<file path="config.mk">
export PLATFORM = ihp-sg13g2
export DESIGN_NAME = mc_key_extract
export DESIGN_NICKNAME = d
export VERILOG_FILES = /design/src/rtl/memcache_pkg.sv /design/src/rtl/mc_key_packer.sv /design/src/rtl/mc_key_extract.sv
export SDC_FILE = /design/constraint.sdc
export NUM_CORES = 1
export LEC_CHECK = 0
export ABC_AREA = 1
export BUFFER_PORTS_ARGS = -buffer_cell sg13g2_buf_4
export CAP_MARGIN = 20
export CORE_ASPECT_RATIO = 1.2
export CORE_MARGIN = 20
export CORE_UTILIZATION = 45
export CTS_CLUSTER_DIAMETER = 120
export CTS_CLUSTER_SIZE = 6
export DETAILED_ROUTE_END_ITERATION = 12
export PLACE_DENSITY = 0.66
export SKIP_CTS_REPAIR_TIMING = 1
export SLEW_MARGIN = 20
export SYNTH_ARGS = -nofsm -noshare
export SYNTH_HDL_FRONTEND = slang
export SYNTH_SLANG_ARGS = --single-unit
export TNS_END_PERCENT = 50
</file>
<file path="constraint.sdc">
create_clock -name CLK -period 2.5 [get_ports CLK]
set_input_delay 0.25 -clock CLK [delete_from_list [all_inputs] [get_ports CLK]]
set_output_delay 0.25 -clock CLK [all_outputs]
set_load 0.01 [all_outputs]
</file>
<file path="src/rtl/memcache_pkg.sv">
// Shared constants, state encoding and output payload for the memcache key extractor.
package memcache_pkg;

    localparam logic [7:0]  REQ_MAGIC     = 8'h80;
    localparam int unsigned MAX_KEY_BYTES = 12;
    localparam int unsigned KEY_W         = 8 * MAX_KEY_BYTES;

    localparam int unsigned OFF_OPCODE    = 1;
    localparam int unsigned OFF_KEYLEN    = 2;
    localparam int unsigned OFF_EXTLEN    = 4;
    localparam int unsigned OFF_BODYLEN   = 8;
    localparam int unsigned HDR_LEN       = 24;

    typedef enum logic [2:0] {
        IDLE,
        HDR,
        EXTRAS,
        KEY,
        VALUE,
        SKIP
    } state_e;

    // Payload handed to lookup3 on the key_valid pulse.
    typedef struct packed {
        logic [7:0]  len;
        logic [31:0] k0;
        logic [31:0] k1;
        logic [31:0] k2;
        logic [7:0]  opcode;
    } key_out_t;

endpackage

</file>
<file path="src/rtl/mc_key_packer.sv">
// Little-endian key lane packer: byte idx lands in k[idx/4][8*(idx%4)+:8].
module mc_key_packer
    import memcache_pkg::*;
(
    input  logic             clk,
    input  logic             rst_n,
    input  logic             clr_i,
    input  logic             wr_en_i,
    input  logic [3:0]       idx_i,
    input  logic [7:0]       byte_i,
    output logic [KEY_W-1:0] key_c
);

    logic [KEY_W-1:0] key_q;

    // Next packed value, visible in the same cycle as the byte being written.
    always_comb begin
        key_c = key_q;
        if (clr_i) begin
            key_c = '0;
        end else if (wr_en_i && (idx_i < 4'(MAX_KEY_BYTES))) begin
            key_c[{idx_i, 3'b000} +: 8] = byte_i;
        end
    end

    // Packing buffer register.
    always_ff @(posedge clk or negedge rst_n) begin
        if (!rst_n) key_q <= '0;
        else        key_q <= key_c;
    end

endmodule

</file>
<file path="src/rtl/mc_key_extract.sv">
// Memcache binary request parser: extracts up to 12 key bytes for lookup3.
module mc_key_extract
    import memcache_pkg::*;
(
    input  logic        CLK,
    input  logic        RST,
    input  logic [7:0]  din,
    input  logic        din_valid,
    input  logic        din_sof,
    output logic        key_valid,
    output logic [7:0]  key_length,
    output logic [31:0] k0,
    output logic [31:0] k1,
    output logic [31:0] k2,
    output logic [7:0]  opcode,
    output logic        err,
    output logic        key_too_long
);

    state_e            state_q, state_d;
    logic [4:0]        hdr_cnt_q, hdr_cnt_d;
    logic [7:0]        opc_q, opc_d;
    logic [15:0]       keylen_q, keylen_d;
    logic [7:0]        extlen_q, extlen_d;
    logic [31:0]       bodylen_q, bodylen_d;
    logic [7:0]        ext_cnt_q, ext_cnt_d;
    logic [3:0]        idx_q, idx_d;
    logic [31:0]       rem_q, rem_d;
    logic              lost_q, lost_d;
    key_out_t          out_q, out_d;
    logic              key_valid_q, key_valid_d;
    logic              err_q, err_d;
    logic              ktl_q, ktl_d;

    logic              pk_clr_c, pk_wr_c;
    logic [KEY_W-1:0]  key_c;
    logic [16:0]       len_sum_c;
    logic              bad_keylen_c;
    logic [31:0]       value_rem_c;

    // Packer controls kept outside the FSM block so its result can feed the output register.
    assign pk_clr_c = din_valid && din_sof && (din == REQ_MAGIC);
    assign pk_wr_c  = din_valid && !din_sof && (state_q == KEY);

    mc_key_packer u_packer (
        .clk     (CLK),
        .rst_n   (RST),
        .clr_i   (pk_clr_c),
        .wr_en_i (pk_wr_c),
        .idx_i   (idx_q),
        .byte_i  (din),
        .key_c   (key_c)
    );

    assign len_sum_c    = 17'(keylen_q) + 17'(extlen_q);
    assign bad_keylen_c = (keylen_q == 16'd0) || (keylen_q > 16'(MAX_KEY_BYTES));
    assign value_rem_c  = bodylen_q - 32'(extlen_q) - 32'(keylen_q);

    // Next-state and output decode.
    always_comb begin
        state_d     = state_q;
        hdr_cnt_d   = hdr_cnt_q;
        opc_d       = opc_q;
        keylen_d    = keylen_q;
        extlen_d    = extlen_q;
        bodylen_d   = bodylen_q;
        ext_cnt_d   = ext_cnt_q;
        idx_d       = idx_q;
        rem_d       = rem_q;
        lost_d      = lost_q;
        out_d       = out_q;
        key_valid_d = 1'b0;
        err_d       = 1'b0;
        ktl_d       = 1'b0;

        if (din_valid) begin
            if (din_sof) begin
                // A frame already flagged by a bad magic is not reported a second time.
                if ((state_q != IDLE) && !((state_q == SKIP) && lost_q)) err_d = 1'b1;
                if (din == REQ_MAGIC) begin
                    state_d   = HDR;
                    hdr_cnt_d = 5'd1;
                    keylen_d  = '0;
                    extlen_d  = '0;
                    bodylen_d = '0;
                    lost_d    = 1'b0;
                end else begin
                    err_d     = 1'b1;
                    state_d   = SKIP;
                    rem_d     = '0;
                    lost_d    = 1'b1;
                end
            end else begin
                unique case (state_q)
                    IDLE: ;
                    HDR: begin
                        hdr_cnt_d = hdr_cnt_q + 5'd1;
                        if (hdr_cnt_q == 5'(OFF_OPCODE))     opc_d = din;
                        if (hdr_cnt_q == 5'(OFF_KEYLEN))     keylen_d[15:8] = din;
                        if (hdr_cnt_q == 5'(OFF_KEYLEN + 1)) keylen_d[7:0]  = din;
                        if (hdr_cnt_q == 5'(OFF_EXTLEN))     extlen_d = din;
                        if ((hdr_cnt_q >= 5'(OFF_BODYLEN)) && (hdr_cnt_q < 5'(OFF_BODYLEN + 4)))
                            bodylen_d = {bodylen_q[23:0], din};
                        if (hdr_cnt_q == 5'(HDR_LEN - 1)) begin
                            if ((32'(len_sum_c) > bodylen_q) || bad_keylen_c) begin
                                err_d   = !bad_keylen_c || (32'(len_sum_c) > bodylen_q);
                                ktl_d   = !err_d;
                                rem_d   = bodylen_q;
                                state_d = (bodylen_q == 32'd0) ? IDLE : SKIP;
                            end else begin
                                idx_d     = '0;
                                ext_cnt_d = extlen_q;
                                state_d   = (extlen_q == 8'd0) ? KEY : EXTRAS;
                            end
                        end
                    end
                    EXTRAS: begin
                        ext_cnt_d = ext_cnt_q - 8'd1;
                        if (ext_cnt_q <= 8'd1) state_d = KEY;
                    end
                    KEY: begin
                        if (idx_q == 4'(keylen_q - 16'd1)) begin
                            out_d.len    = 8'(keylen_q);
                            out_d.k0     = key_c[31:0];
                            out_d.k1     = key_c[63:32];
                            out_d.k2     = key_c[95:64];
                            out_d.opcode = opc_q;
                            key_valid_d  = 1'b1;
                            rem_d        = value_rem_c;
                            state_d      = (value_rem_c == 32'd0) ? IDLE : VALUE;
                        end else begin
                            idx_d = idx_q + 4'd1;
                        end
                    end
                    VALUE, SKIP: begin
                        // A frame that lost sync waits for the next sof.
                        if (!lost_q) begin
                            rem_d = rem_q - 32'd1;
                            if (rem_q <= 32'd1) state_d = IDLE;
                        end
                    end
                    default: state_d = IDLE;
                endcase
            end
        end
    end

    // State and output registers.
    always_ff @(posedge CLK or negedge RST) begin
        if (!RST) begin
            state_q     <= IDLE;
            hdr_cnt_q   <= '0;
            opc_q       <= '0;
            keylen_q    <= '0;
            extlen_q    <= '0;
            bodylen_q   <= '0;
            ext_cnt_q   <= '0;
            idx_q       <= '0;
            rem_q       <= '0;
            lost_q      <= 1'b0;
            out_q       <= '0;
            key_valid_q <= 1'b0;
            err_q       <= 1'b0;
            ktl_q       <= 1'b0;
        end else begin
            state_q     <= state_d;
            hdr_cnt_q   <= hdr_cnt_d;
            opc_q       <= opc_d;
            keylen_q    <= keylen_d;
            extlen_q    <= extlen_d;
            bodylen_q   <= bodylen_d;
            ext_cnt_q   <= ext_cnt_d;
            idx_q       <= idx_d;
            rem_q       <= rem_d;
            lost_q      <= lost_d;
            out_q       <= out_d;
            key_valid_q <= key_valid_d;
            err_q       <= err_d;
            ktl_q       <= ktl_d;
        end
    end

    assign key_valid    = key_valid_q;
    assign key_length   = out_q.len;
    assign k0           = out_q.k0;
    assign k1           = out_q.k1;
    assign k2           = out_q.k2;
    assign opcode       = out_q.opcode;
    assign err          = err_q;
    assign key_too_long = ktl_q;

endmodule
</file>
==> metrics, run 1 <==
most frequent cells after synthesis sg13g2_dfrbpq_1, sg13g2_nand2_1, sg13g2_nor2_1, sg13g2_o21ai_1, sg13g2_inv_1; #FFs+latches synth 328; Routed Antenna Nets 0; clock tree from TritonCTS done; Pwr per Cell Area 507 nW/um^2; Global Route Metal3 Usage 12.8%; initial antenna violation count 0; number of max-fanout violations in the final report 0; most frequently used flop master after synthesis sg13g2_dfrbpq_1; share of the synthesized area in the top cell type 51.1%; Yosys Warn Count 1; Non-Filler Cell Area, Final 37000 sq um; routed wirelength normalized by instance count 27.7 um; P_sw 4.99 mW; most used routing layer in global routing Metal2; category of the most critical setup path register to register; Die Span X 281 um; final estimated routing congestion in global placement 0.520; violated checks setup timing; setup TNS after final layout -9.18 ns; final-report setup violation count 48; clock root buffer master sg13g2_buf_16; headroom to the max-slew limit 81.9%; Hold Vio Cnt, Final 0; Post-DP Area 33700 sq um; worst setup slack after layout -0.224 ns; longest individual stage delay on the worst path 0.20 ns; power share of the sequential group 45.9%; Syn Std Cell Area 31400 sq um; synthesis-to-finish area growth 17.8%; count of port buffers added during placement 126; most common cell type on the critical path sg13g2_nand2_2; largest driver fanout on the critical path 8; clock insertion delay at the later pin of the skew report 0.28 ns; Mapped Nets 1942; DIE HEIGHT 330 um; slew at the pin closest to its max-slew limit 0.454 ns; clock-pin slew of the registers on the worst-case setup and hold paths 0.02 ns; Metal4 track demand over resource 0.503%; DR vias/cell 6.34; average cell area after synthesis 16.3 sq um; class of the tightest hold or removal check input pin to async pin; Critical Path Start Type register; TritonCTS Sinks 328; number of distinct standard cells referenced by the synthesized netlist 38; Clock H-tree levels 3; wire length of the first global-routing pass 97200 um; I/O pin cnt 127; Metal2 Usage GRT 23.1%; residual overflow from global routing 0; Die Outline Area 92700 sq um; total of max-cap violations 0; clk buf depth 3; maximum clock frequency 367 MHz; sequential area share after synthesis 51.1%; initial DRC count 767; min cycle time layout 2.72 ns; Initial Util 46.0%; share of the core filled with cells in the final layout 54.2%; Tapcells 0; number of vias after detailed routing 14300; category of the worst setup path capture point register; worst endpoint required time 2.66 ns; number of clock buffers inserted by TritonCTS 64; global router's overall resource usage 8.76%; top cell type by total area after synthesis sg13g2_dfrbpq_1; RSZ-0062 raised after global routing true; Period Utilization, post-route 109%; Leakage Power 2220 nW; library cell with the highest instance count after synthesis sg13g2_dfrbpq_1; detailed-route wire length 62500 um; Critical-path top delay cell sg13g2_dfrbpq_1; Core ar. 68300 sq um; Layout Nets 2263; antenna diode count 0; placement row count 75; Synth Instances 1930; Layout Skew 0.00936 ns; DRT Pass-1 Iters 5; Worst R2R Setup Slack -0.22 ns; Worst Setup Slack post-DPL -0.252 ns; largest net degree at the start of global routing 9; Filler Cell Count 3693; Int Power 13.8 mW; Worst VDD drop 16.1 mV; pins over their slew limit 0; Combinational Power Share 24.9%; fraction of power consumed by the clock network 29.2%; Residual DRC 0; run status complete, but fails checks; vias in the first global route 14300; fraction of layout instances using a drive strength above 1 16.2%; leading post-synthesis cells by cell area sg13g2_dfrbpq_1, sg13g2_mux2_1, sg13g2_nand2_1; post-detail-place hpwl 49400 um; WP data arrival 2.88 ns; fraction of power spent switching nets 26.5%
routing by layer:
layer   wire length (um)  part of all wire (%)
Metal5                 0                     0
Metal4              2860                   4.6
Metal3             25900                    41
Metal2             33700                    54
worst paths after layout:
| check | cells past startpoint | endpoint | startpoint |
|---|---|---|---|
| max | 31 | rem_q[27] | extlen_q[1] |
| min | 1 | k1[6] | RST |
| max reg2reg | 31 | rem_q[27] | extlen_q[1] |
| min reg2reg | 2 | lost_q | lost_q |
| max in group asynchronous | 5 | opcode[4] | RST |
| min in group CLK | 3 | opc_q[7] | din[7] |
cells by family after synthesis:
logic type | share of synthesized area [%]
buffers and inverters | 8.51
AO/OA/AOI/OAI | 11.3
multiplexers | 6.47
AND/OR/NAND/NOR | 19.7
flip-flops | 51.1
XOR/XNOR | 2.86
power by group through the flow:
stage / Combinational, mW / Clock [mW] / Sequential [mW]
global route: 5.24 / 5.72 / 8.70
global placement: 4.44 / 0 / 8.66
floorplan: 3.72 / 0 / 8.34
finish: 4.69 / 5.49 / 8.63
detailed placement: 4.52 / 0 / 8.67
CTS: 4.55 / 5.52 / 8.62
cells in the final DEF (no fill, tap or decap), types with 2 or more instances in the layout:
| master | synthesis | final |
|---|---|---|
| sg13g2_a21oi_1 | 124 | 124 |
| sg13g2_inv_1 | 150 | 150 |
| sg13g2_nand3_1 | 95 | 95 |
| sg13g2_xnor2_1 | 44 | 44 |
| sg13g2_nand2b_1 | 20 | 20 |
| sg13g2_buf_4 | 18 | 130 |
| sg13g2_buf_8 | 15 | 11 |
| sg13g2_mux2_1 | 111 | 111 |
| sg13g2_buf_2 | 3 | 16 |
| sg13g2_and2_1 | 6 | 6 |
| sg13g2_inv_2 | 8 | 9 |
| sg13g2_nand3b_1 | 6 | 6 |
| sg13g2_a221oi_1 | 21 | 21 |
| sg13g2_dfrbpq_1 | 328 | 325 |
| sg13g2_nor3_1 | 31 | 31 |
| sg13g2_o21ai_1 | 169 | 169 |
| sg13g2_nand2_1 | 252 | 236 |
| sg13g2_nand4_1 | 21 | 21 |
| sg13g2_buf_16 | 5 | 68 |
| sg13g2_nor2_1 | 171 | 169 |
| sg13g2_a22oi_1 | 41 | 41 |
| sg13g2_nand2_2 | 95 | 111 |
| sg13g2_buf_1 | 127 | 268 |
| sg13g2_nor4_1 | 8 | 8 |
| sg13g2_nor2b_2 | 2 | 2 |
| sg13g2_a21o_1 | 10 | 10 |
| sg13g2_nor2_2 | 7 | 9 |
| sg13g2_xor2_1 | 18 | 18 |
| sg13g2_dfrbpq_2 | 0 | 3 |
| sg13g2_nor2b_1 | 15 | 15 |
final cells by class:
| class | count | area [sq um] | area share (%) |
|---|---|---|---|
| Sequential cell | 328 | 16100 | 43.4 |
| Multi-Input combinational cell | 1275 | 12800 | 34.4 |
| Timing Repair Buffer | 423 | 4340 | 11.7 |
| Clock buffer | 70 | 2980 | 8.06 |
| Inverter | 159 | 885 | 2.39 |
| Clock inverter | 1 | 7.26 | 0.0196 |
state kept, by name (all words and copies together) (netlist names), 3 cells and up:
| name | flops |
|---|---|
| u_packer.key_q | 96 |
| bodylen_q | 32 |
| k0 | 32 |
| k1 | 32 |
| k2 | 32 |
| rem_q | 32 |
| keylen_q | 16 |
| ext_cnt_q | 8 |
| extlen_q | 8 |
| key_length | 8 |
| opc_q | 8 |
| opcode | 8 |
| hdr_cnt_q | 5 |
| idx_q | 4 |
| state_q | 3 |
critical path: cells and delay by family, from the launching register on:
family / cells / cell delay (ns)
AO/OA/AOI/OAI: 1 / 0.12
buffers and inverters: 3 / 0.24
flip-flops: 1 / 0.20
AND/OR/NAND/NOR: 26 / 1.91
XOR/XNOR: 1 / 0.12
per-stage QoR:
| step | hold WS [ns] | total power [mW] | cells |
|---|---|---|---|
| finish | 0.216 | 18.8 | 2256 |
| CTS | 0.176 | 18.7 | 2241 |
| detailed placement | 0.285 | 13.2 | 2170 |
| floorplan | 0.264 | 12.1 | 1930 |
| global placement | 0.280 | 13.1 | 2170 |
| global route | 0.178 | 19.7 | 2256 |
Power figures use the tool's default switching activity.
==> run 2, diff against run 1 <==
- ABC_AREA: 1 -> 0
==> metrics, run 2 <==
Period Utilization, post-route 102% (-6.6 points); library cell with the highest instance count after synthesis sg13g2_dfrbpq_1; Post-DP Area 36600 sq um (+8.5%); clock insertion delay at the later pin of the skew report 0.29 ns (about the same); hold wc startpoint din_valid; Min-Delay Path Depth 3; count of port buffers added during placement 126 (unchanged); max reg flops 96 (unchanged); Synth Instances 2159 (+12%); Tapcells 0 (unchanged); TritonCTS Sinks 328 (unchanged); r2r worst-path depth 17 (-45%); largest driver fanout on the critical path 8 (unchanged); number of vias after detailed routing 16900 (+18%); Die Outline Area 101000 sq um (+8.4%); RSZ-0062 raised after global routing true; Residual DRC 0 (unchanged); largest net degree at the start of global routing 9 (unchanged); total power draw 21.2 mW (+13%); class of the tightest hold or removal check input pin to register; fraction of layout instances using a drive strength above 1 12.6% (-3.7 points); wire length of the first global-routing pass 116000 um (+19%); antenna diode count 0 (unchanged); leading cell type in the layout, fill and taps excluded sg13g2_dfrbpq_1; maximum clock frequency 391 MHz (+6.5%); Metal4 track demand over resource 0.607% (+0.10 points); DRT Pass-1 Iters 5 (unchanged); Routed Antenna Nets 0 (unchanged); Hold Vio Cnt, Final 0 (unchanged); Global Route Metal3 Usage 14.6% (+1.8 points); clk buf depth 3 (unchanged); leading post-synthesis cells by cell area sg13g2_dfrbpq_1, sg13g2_mux2_1, sg13g2_nand2_1; endpoint of the worst-slack reg-to-reg timing path rem_q[22]; average cell area after synthesis 16.0 sq um (-1.9%); initial antenna violation count 0 (unchanged); Mapped Nets 2171 (+12%); synthesis-to-finish area growth 16.2%; P_sw 6.42 mW (+29%); routed wirelength normalized by instance count 31.1 um (+12%); total of max-cap violations 0 (unchanged); Worst R2R Setup Slack -0.06 ns (+0.17 ns); WP data arrival 2.71 ns (-0.17 ns); Die Span X 293 um (+4.1%); fraction of power consumed by the clock network 25.8% (-3.4 points); min cycle time layout 2.56 ns (-0.165 ns); Worst VDD drop 13.2 mV (-18%); Combinational Power Share 33.7% (+8.8 points); worst setup slack after layout -0.0591 ns (+0.165 ns); Core ar. 75400 sq um (+10%); register with the most flip-flops u_packer.key_q; Filler Cell Count 4107 (+11%); DR vias/cell 6.89 (+8.7%); post-detail-place hpwl 59400 um (+20%); run status complete, but fails checks; most frequent cells in the layout sg13g2_dfrbpq_1, sg13g2_buf_1, sg13g2_nand2_1, sg13g2_o21ai_1, sg13g2_a21oi_1; category of the most critical setup path register to register; detailed-route wire length 76300 um (+22%); power share of the sequential group 40.5% (-5.4 points); Yosys Warn Count 1 (unchanged); final estimated routing congestion in global placement 0.541 (+4.1%); I/O pin cnt 127 (unchanged); violated checks setup timing; #FFs+latches synth 328 (unchanged); Reg2Reg Launch Point keylen_q[3]; number of clock buffers inserted by TritonCTS 64 (unchanged); sequential area share after synthesis 46.6% (-4.5 points); initial DRC count 1106 (+44%); number of distinct standard cells referenced by the synthesized netlist 37 (-2.6%); clock root buffer master sg13g2_buf_16; Clock H-tree levels 3 (unchanged); DIE HEIGHT 343 um (+4.2%); number of max-fanout violations in the final report 0 (unchanged); pins over their slew limit 0 (unchanged); WHS 0.184 ns (-0.0324 ns); global router's overall resource usage 9.74% (+0.97 points); clock-pin slew of the registers on the worst-case setup and hold paths 0.02 ns (about the same); category of the worst setup path capture point register; Initial Util 45.8% (-0.26 points); Layout Skew 0.00648 ns (-0.00288 ns); Layout Nets 2462 (+8.8%); headroom to the max-slew limit 80.4% (-1.5 points); residual overflow from global routing 0 (unchanged); Non-Filler Cell Area, Final 40100 sq um (+8.2%); top cell type by total area after synthesis sg13g2_dfrbpq_1; Int Power 14.8 mW (+7.3%); endpoint of the worst hold path lost_q; Syn Std Cell Area 34500 sq um (+9.7%); most frequently used flop master after synthesis sg13g2_dfrbpq_1; clock tree from TritonCTS done; final-report setup violation count 17 (-65%); slew at the pin closest to its max-slew limit 0.491 ns (+0.0366 ns); Leakage Power 2480 nW (+12%); vias in the first global route 16400 (+15%); most frequent cells after synthesis sg13g2_dfrbpq_1, sg13g2_nand2_1, sg13g2_a21oi_1, sg13g2_buf_1, sg13g2_o21ai_1; Metal2 Usage GRT 24.9% (+1.9 points); Critical Path Start Type register; placement row count 79 (+5.3%); worst endpoint required time 2.65 ns (about the same); most used routing layer in global routing Metal2; share of the synthesized area in the top cell type 46.6% (-4.5 points); Pwr per Cell Area 530 nW/um^2 (+4.4%); fraction of power spent switching nets 30.2% (+3.7 points)
==> run 2: routing by layer <==
metal	wire length [um]	up-vias	share of wire, %
Metal1	-	8193	-
Metal2	39100	8049	51
Metal3	32300	634	42
Metal4	4810	8	6.3
Metal5	47	-	0.062
==> run 2: cell families (layout without fill, tap and decap cells) <==
family	after synthesis	after routing	synth area share, %
flip-flops	328	328	46.6
XOR/XNOR	88	88	3.70
AO/OA/AOI/OAI	494	494	14.3
multiplexers	164	164	8.63
buffers and inverters	312	604	7.75
AND/OR/NAND/NOR	773	773	19.0
==> run 2: cell type report <==
| class | count | area, sq um | share of cell area [%] |
|---|---|---|---|
| Clock buffer | 65 | 2950 | 7.36 |
| Timing Repair Buffer | 489 | 4900 | 12.2 |
| Multi-Input combinational cell | 1519 | 15900 | 39.6 |
| Inverter | 48 | 263 | 0.656 |
| Sequential cell | 328 | 16100 | 40.1 |
| Clock inverter | 2 | 10.9 | 0.0272 |
==> run 2: worst max-delay path by stage <==
stage	from	to	cells after the start
finish	keylen_q[3]	rem_q[22]	17
global route	keylen_q[7]	rem_q[1]	16
CTS	keylen_q[10]	ext_cnt_q[5]	14
detailed placement	keylen_q[10]	ext_cnt_q[5]	14
global placement	keylen_q[10]	ext_cnt_q[4]	14
floorplan	extlen_q[2]	ext_cnt_q[2]	20
==> run 2: through the flow <==
stage                     util [%]  setup slack [ns]  cells  setup TNS [ns]
after floorplan                  -             0.219   2159               0
after global placement        48.5            -0.133   2354           -3.45
after CTS                     52.4            -0.279   2421           -8.51
final                         53.2           -0.0591   2451          -0.342
after detailed placement      48.5            -0.245   2354           -7.36
after global routing          53.2            -0.174   2451           -5.22
==> run 2: power by group through the flow <==
| stage | sequential [mW] | clock (mW) | combinational [mW] |
|---|---|---|---|
| after floorplan | 8.29 | 0 | 5.35 |
| after global placement | 8.62 | 0 | 6.67 |
| after detailed placement | 8.64 | 0 | 6.76 |
| after CTS | 8.59 | 5.50 | 6.81 |
| after global routing | 8.68 | 5.70 | 7.80 |
| final | 8.61 | 5.47 | 7.16 |
==> run 2: critical path, stage by stage, from the launching register on <==
cell and delay (ns):
sg13g2_dfrbpq_2 0.22, sg13g2_buf_8 0.10, sg13g2_nand2_1 0.05, sg13g2_nand4_1 0.07, sg13g2_nand3_1 0.15, sg13g2_buf_2 0.13, sg13g2_a221oi_1 0.22, sg13g2_mux2_1 0.25
sg13g2_a21oi_2 0.07, sg13g2_and3_2 0.16, sg13g2_o21ai_1 0.05, sg13g2_a221oi_1 0.26, sg13g2_buf_2 0.17, sg13g2_o21ai_1 0.10, sg13g2_buf_8 0.14, sg13g2_buf_4 0.10
sg13g2_nand2b_1 0.09, sg13g2_o21ai_1 0.09
==> run 3, diff against run 2 <==
- CORE_UTILIZATION: 45 -> 55
- PLACE_DENSITY: 0.66 -> 0.78
- SETUP_SLACK_MARGIN: not set -> 0.2
==> metrics, run 3 (same netlist as run 2, synthesis figures left out) <==
cell-by-cell listing of the critical path buf_2 -> nand3_1 -> a22oi_1 -> nor2_2 -> a221oi_1 -> mux2_1 -> a21oi_1 -> and3_2 -> o21ai_1 -> a221oi_1 -> buf_8 -> o21ai_1 -> buf_8 -> buf_16 -> buf_16 -> mux2_1; Hold Vio Cnt, Final 0 (unchanged); Residual DRC 0 (unchanged); clock-pin slew of the registers on the worst-case setup and hold paths 0.03 ns (about the same); largest net degree at the start of global routing 9 (unchanged); count of port buffers added during placement 126 (unchanged); WP data arrival 2.67 ns (-0.04 ns); max reg flops 96 (unchanged); routed wirelength normalized by instance count 31.2 um (+0.33%); clock root buffer master sg13g2_buf_8; CP bufs+invs 5 (unchanged); initial antenna violation count 0 (unchanged); min cycle time layout 2.46 ns (-0.103 ns); clk buf depth 3 (unchanged); Routed Antenna Nets 0 (unchanged); DIE HEIGHT 314 um (-8.4%); number of clock buffers inserted by TritonCTS 64 (unchanged); endpoint of the worst hold path lost_q; vias in the first global route 16500 (+0.27%); category of the worst setup path capture point register; class of the tightest hold or removal check input pin to register; global router's overall resource usage 11.5% (+1.7 points); initial DRC count 1262 (+14%); Period Utilization, post-route 98.2% (-4.1 points); Leakage Power 1620 nW (-35%); Min-Delay Path Depth 3 (unchanged); leading cell type in the layout, fill and taps excluded sg13g2_dfrbpq_1; number of vias after detailed routing 17100 (+1.4%); Die Outline Area 84400 sq um (-16%); number of max-fanout violations in the final report 0 (unchanged); Reg2Reg Launch Point keylen_q[5]; total power draw 20.9 mW (-1.6%); worst setup slack after layout 0.0443 ns (+0.103 ns); count of placed standard cells including taps 2337 (-0.72%); family with the most delay on the worst path compound AO/OA/AOI/OAI gates; number of cells in the finished layout apart from fillers 2442 (-0.37%); r2r worst-path depth 16 (-1); P_sw 6.35 mW (-1.1%); register with the most flip-flops u_packer.key_q; antenna diode count 0 (unchanged); Combinational Power Share 34.2% (+0.5 points); RSZ-0062 raised after global routing true; Pwr per Cell Area 522 nW/um^2 (-1.5%); Initial Util 56.4% (+11 points); power share of the sequential group 41.2% (+0.7 points); Metal3 Routed Length 30700 um (-5.0%); category of the most critical setup path register to register; Worst Setup Slack post-DPL -0.0470 ns (+0.198 ns); wire length on Metal2 39200 um (+0.21%); fraction of power spent switching nets 30.4% (+0.17 points); slew at the pin closest to its max-slew limit 0.477 ns (-0.0137 ns); Int Power 14.5 mW (-1.9%); Die Span X 269 um (-8.2%); area of combinational cells with multiple inputs 15900 sq um (+0.35%); DRT Pass-1 Iters 5 (unchanged); fraction of power consumed by the clock network 24.6% (-1.2 points); clock insertion delay at the later pin of the skew report 0.34 ns (+0.05 ns); endpoint of the worst-slack reg-to-reg timing path rem_q[13]; run status complete, no violations; longest individual stage delay on the worst path 0.23 ns (-0.03 ns); DR vias/cell 7.01 (+1.8%); total of max-cap violations 0 (unchanged); final-report setup violation count 0 (-17); most frequent cells in the layout sg13g2_dfrbpq_1, sg13g2_buf_1, sg13g2_nand2_1, sg13g2_a21oi_1, sg13g2_o21ai_1; residual overflow from global routing 0 (unchanged); routed wl Metal4 6370 um (+32%); worst endpoint required time 2.72 ns (+0.07 ns); Filler Cell Count 2876 (-30%); placement row count 71 (-10%); Reg area 16100 sq um (about the same); Critical-path top delay cell sg13g2_mux2_1; I/O pin cnt 127 (unchanged); detailed-route wire length 76300 um (about the same); post-detail-place hpwl 57900 um (-2.6%); TritonCTS Sinks 328 (unchanged); synthesis-to-finish area growth 16.0%; largest driver fanout on the critical path 8 (unchanged); pins over their slew limit 0 (unchanged); maximum clock frequency 407 MHz (+4.2%); Tapcells 0 (unchanged); Clock H-tree levels 3 (unchanged); wire length of the first global-routing pass 116000 um (+0.57%); hold wc startpoint din_valid; fraction of layout instances using a drive strength above 1 13.1% (+0.50 points); Worst R2R Setup Slack 0.04 ns (+0.10 ns); Layout Nets 2453 (-0.37%); Non-Filler Cell Area, Final 40000 sq um (-0.11%); headroom to the max-slew limit 81.0% (+0.55 points); Critical Path Start Type register; Post-DP Area 36500 sq um (-0.16%); clock tree from TritonCTS done; final estimated routing congestion in global placement 0.544 (+0.48%); Core ar. 61200 sq um (-19%); Layout Skew 0.0185 ns (+0.0121 ns); Worst VDD drop 16.6 mV (+25%)
-- run 3: cell types whose count changed in the layout (fill, tap and decap cells not counted), sizes merged --
cell / previous run / this run
buf: 554 / 545
-- run 3: layer usage --
metal	global-route usage (%)	vias up	part of all wire, %
Metal5	0	-	0
Metal4	1.00	0	8.3
Metal3	16.3	843	40
Metal2	30.2	8122	51
Metal1	-	8156	-
-- run 3: worst max-delay path by stage --
stage                  startpoint            to  slack (ns)  depth (start not counted)
detailed placement    keylen_q[3]  ext_cnt_q[2]       -0.05                         14
CTS                   keylen_q[3]  ext_cnt_q[2]       -0.06                         14
finish                keylen_q[5]     rem_q[13]        0.04                         16
floorplan             extlen_q[2]  ext_cnt_q[2]        0.22                         20
global placement    bodylen_q[18]  ext_cnt_q[2]        0.03                         12
global route          keylen_q[6]     rem_q[27]       -0.08                         15
-- run 3: final cells by class --
type                       count  share of cell area (%)
clock buffer                  65                    6.88
clock inverter                 2                  0.0272
inverter                      48                   0.666
multi-input combinational   1519                    39.8
sequential                   328                    40.2
timing repair buffer         480                    12.5
-- run 3: stage by stage --
stage | utilization [%] | TNS, ns | hold slack, ns
CTS | 64.2 | -0.596 | 0.107
global placement | 59.7 | 0 | 0.277
floorplan | - | 0 | 0.272
finish | 65.4 | 0 | 0.143
global route | 65.4 | -1.04 | 0.107
detailed placement | 59.7 | -0.202 | 0.281
-- run 3: worst register-to-register path: stages, from the launching register on --
cell	delay, ns
sg13g2_dfrbpq_1	0.19
sg13g2_buf_2	0.11
sg13g2_nand3_1	0.12
sg13g2_a22oi_1	0.17
sg13g2_nor2_2	0.12
sg13g2_a221oi_1	0.22
sg13g2_mux2_1	0.23
sg13g2_a21oi_1	0.10
sg13g2_and3_2	0.17
sg13g2_o21ai_1	0.05
sg13g2_a221oi_1	0.21
sg13g2_buf_8	0.14
sg13g2_o21ai_1	0.09
sg13g2_buf_8	0.13
sg13g2_buf_16	0.10
sg13g2_buf_16	0.07
sg13g2_mux2_1	0.12
-- run 3: power by group through the flow --
stage / clock [mW] / combinational [mW] / sequential, mW
after floorplan: 0 / 5.35 / 8.29
after global placement: 0 / 6.45 / 8.61
after detailed placement: 0 / 6.61 / 8.63
after CTS: 5.15 / 6.65 / 8.58
final: 5.14 / 7.15 / 8.60
after global routing: 5.33 / 7.77 / 8.67
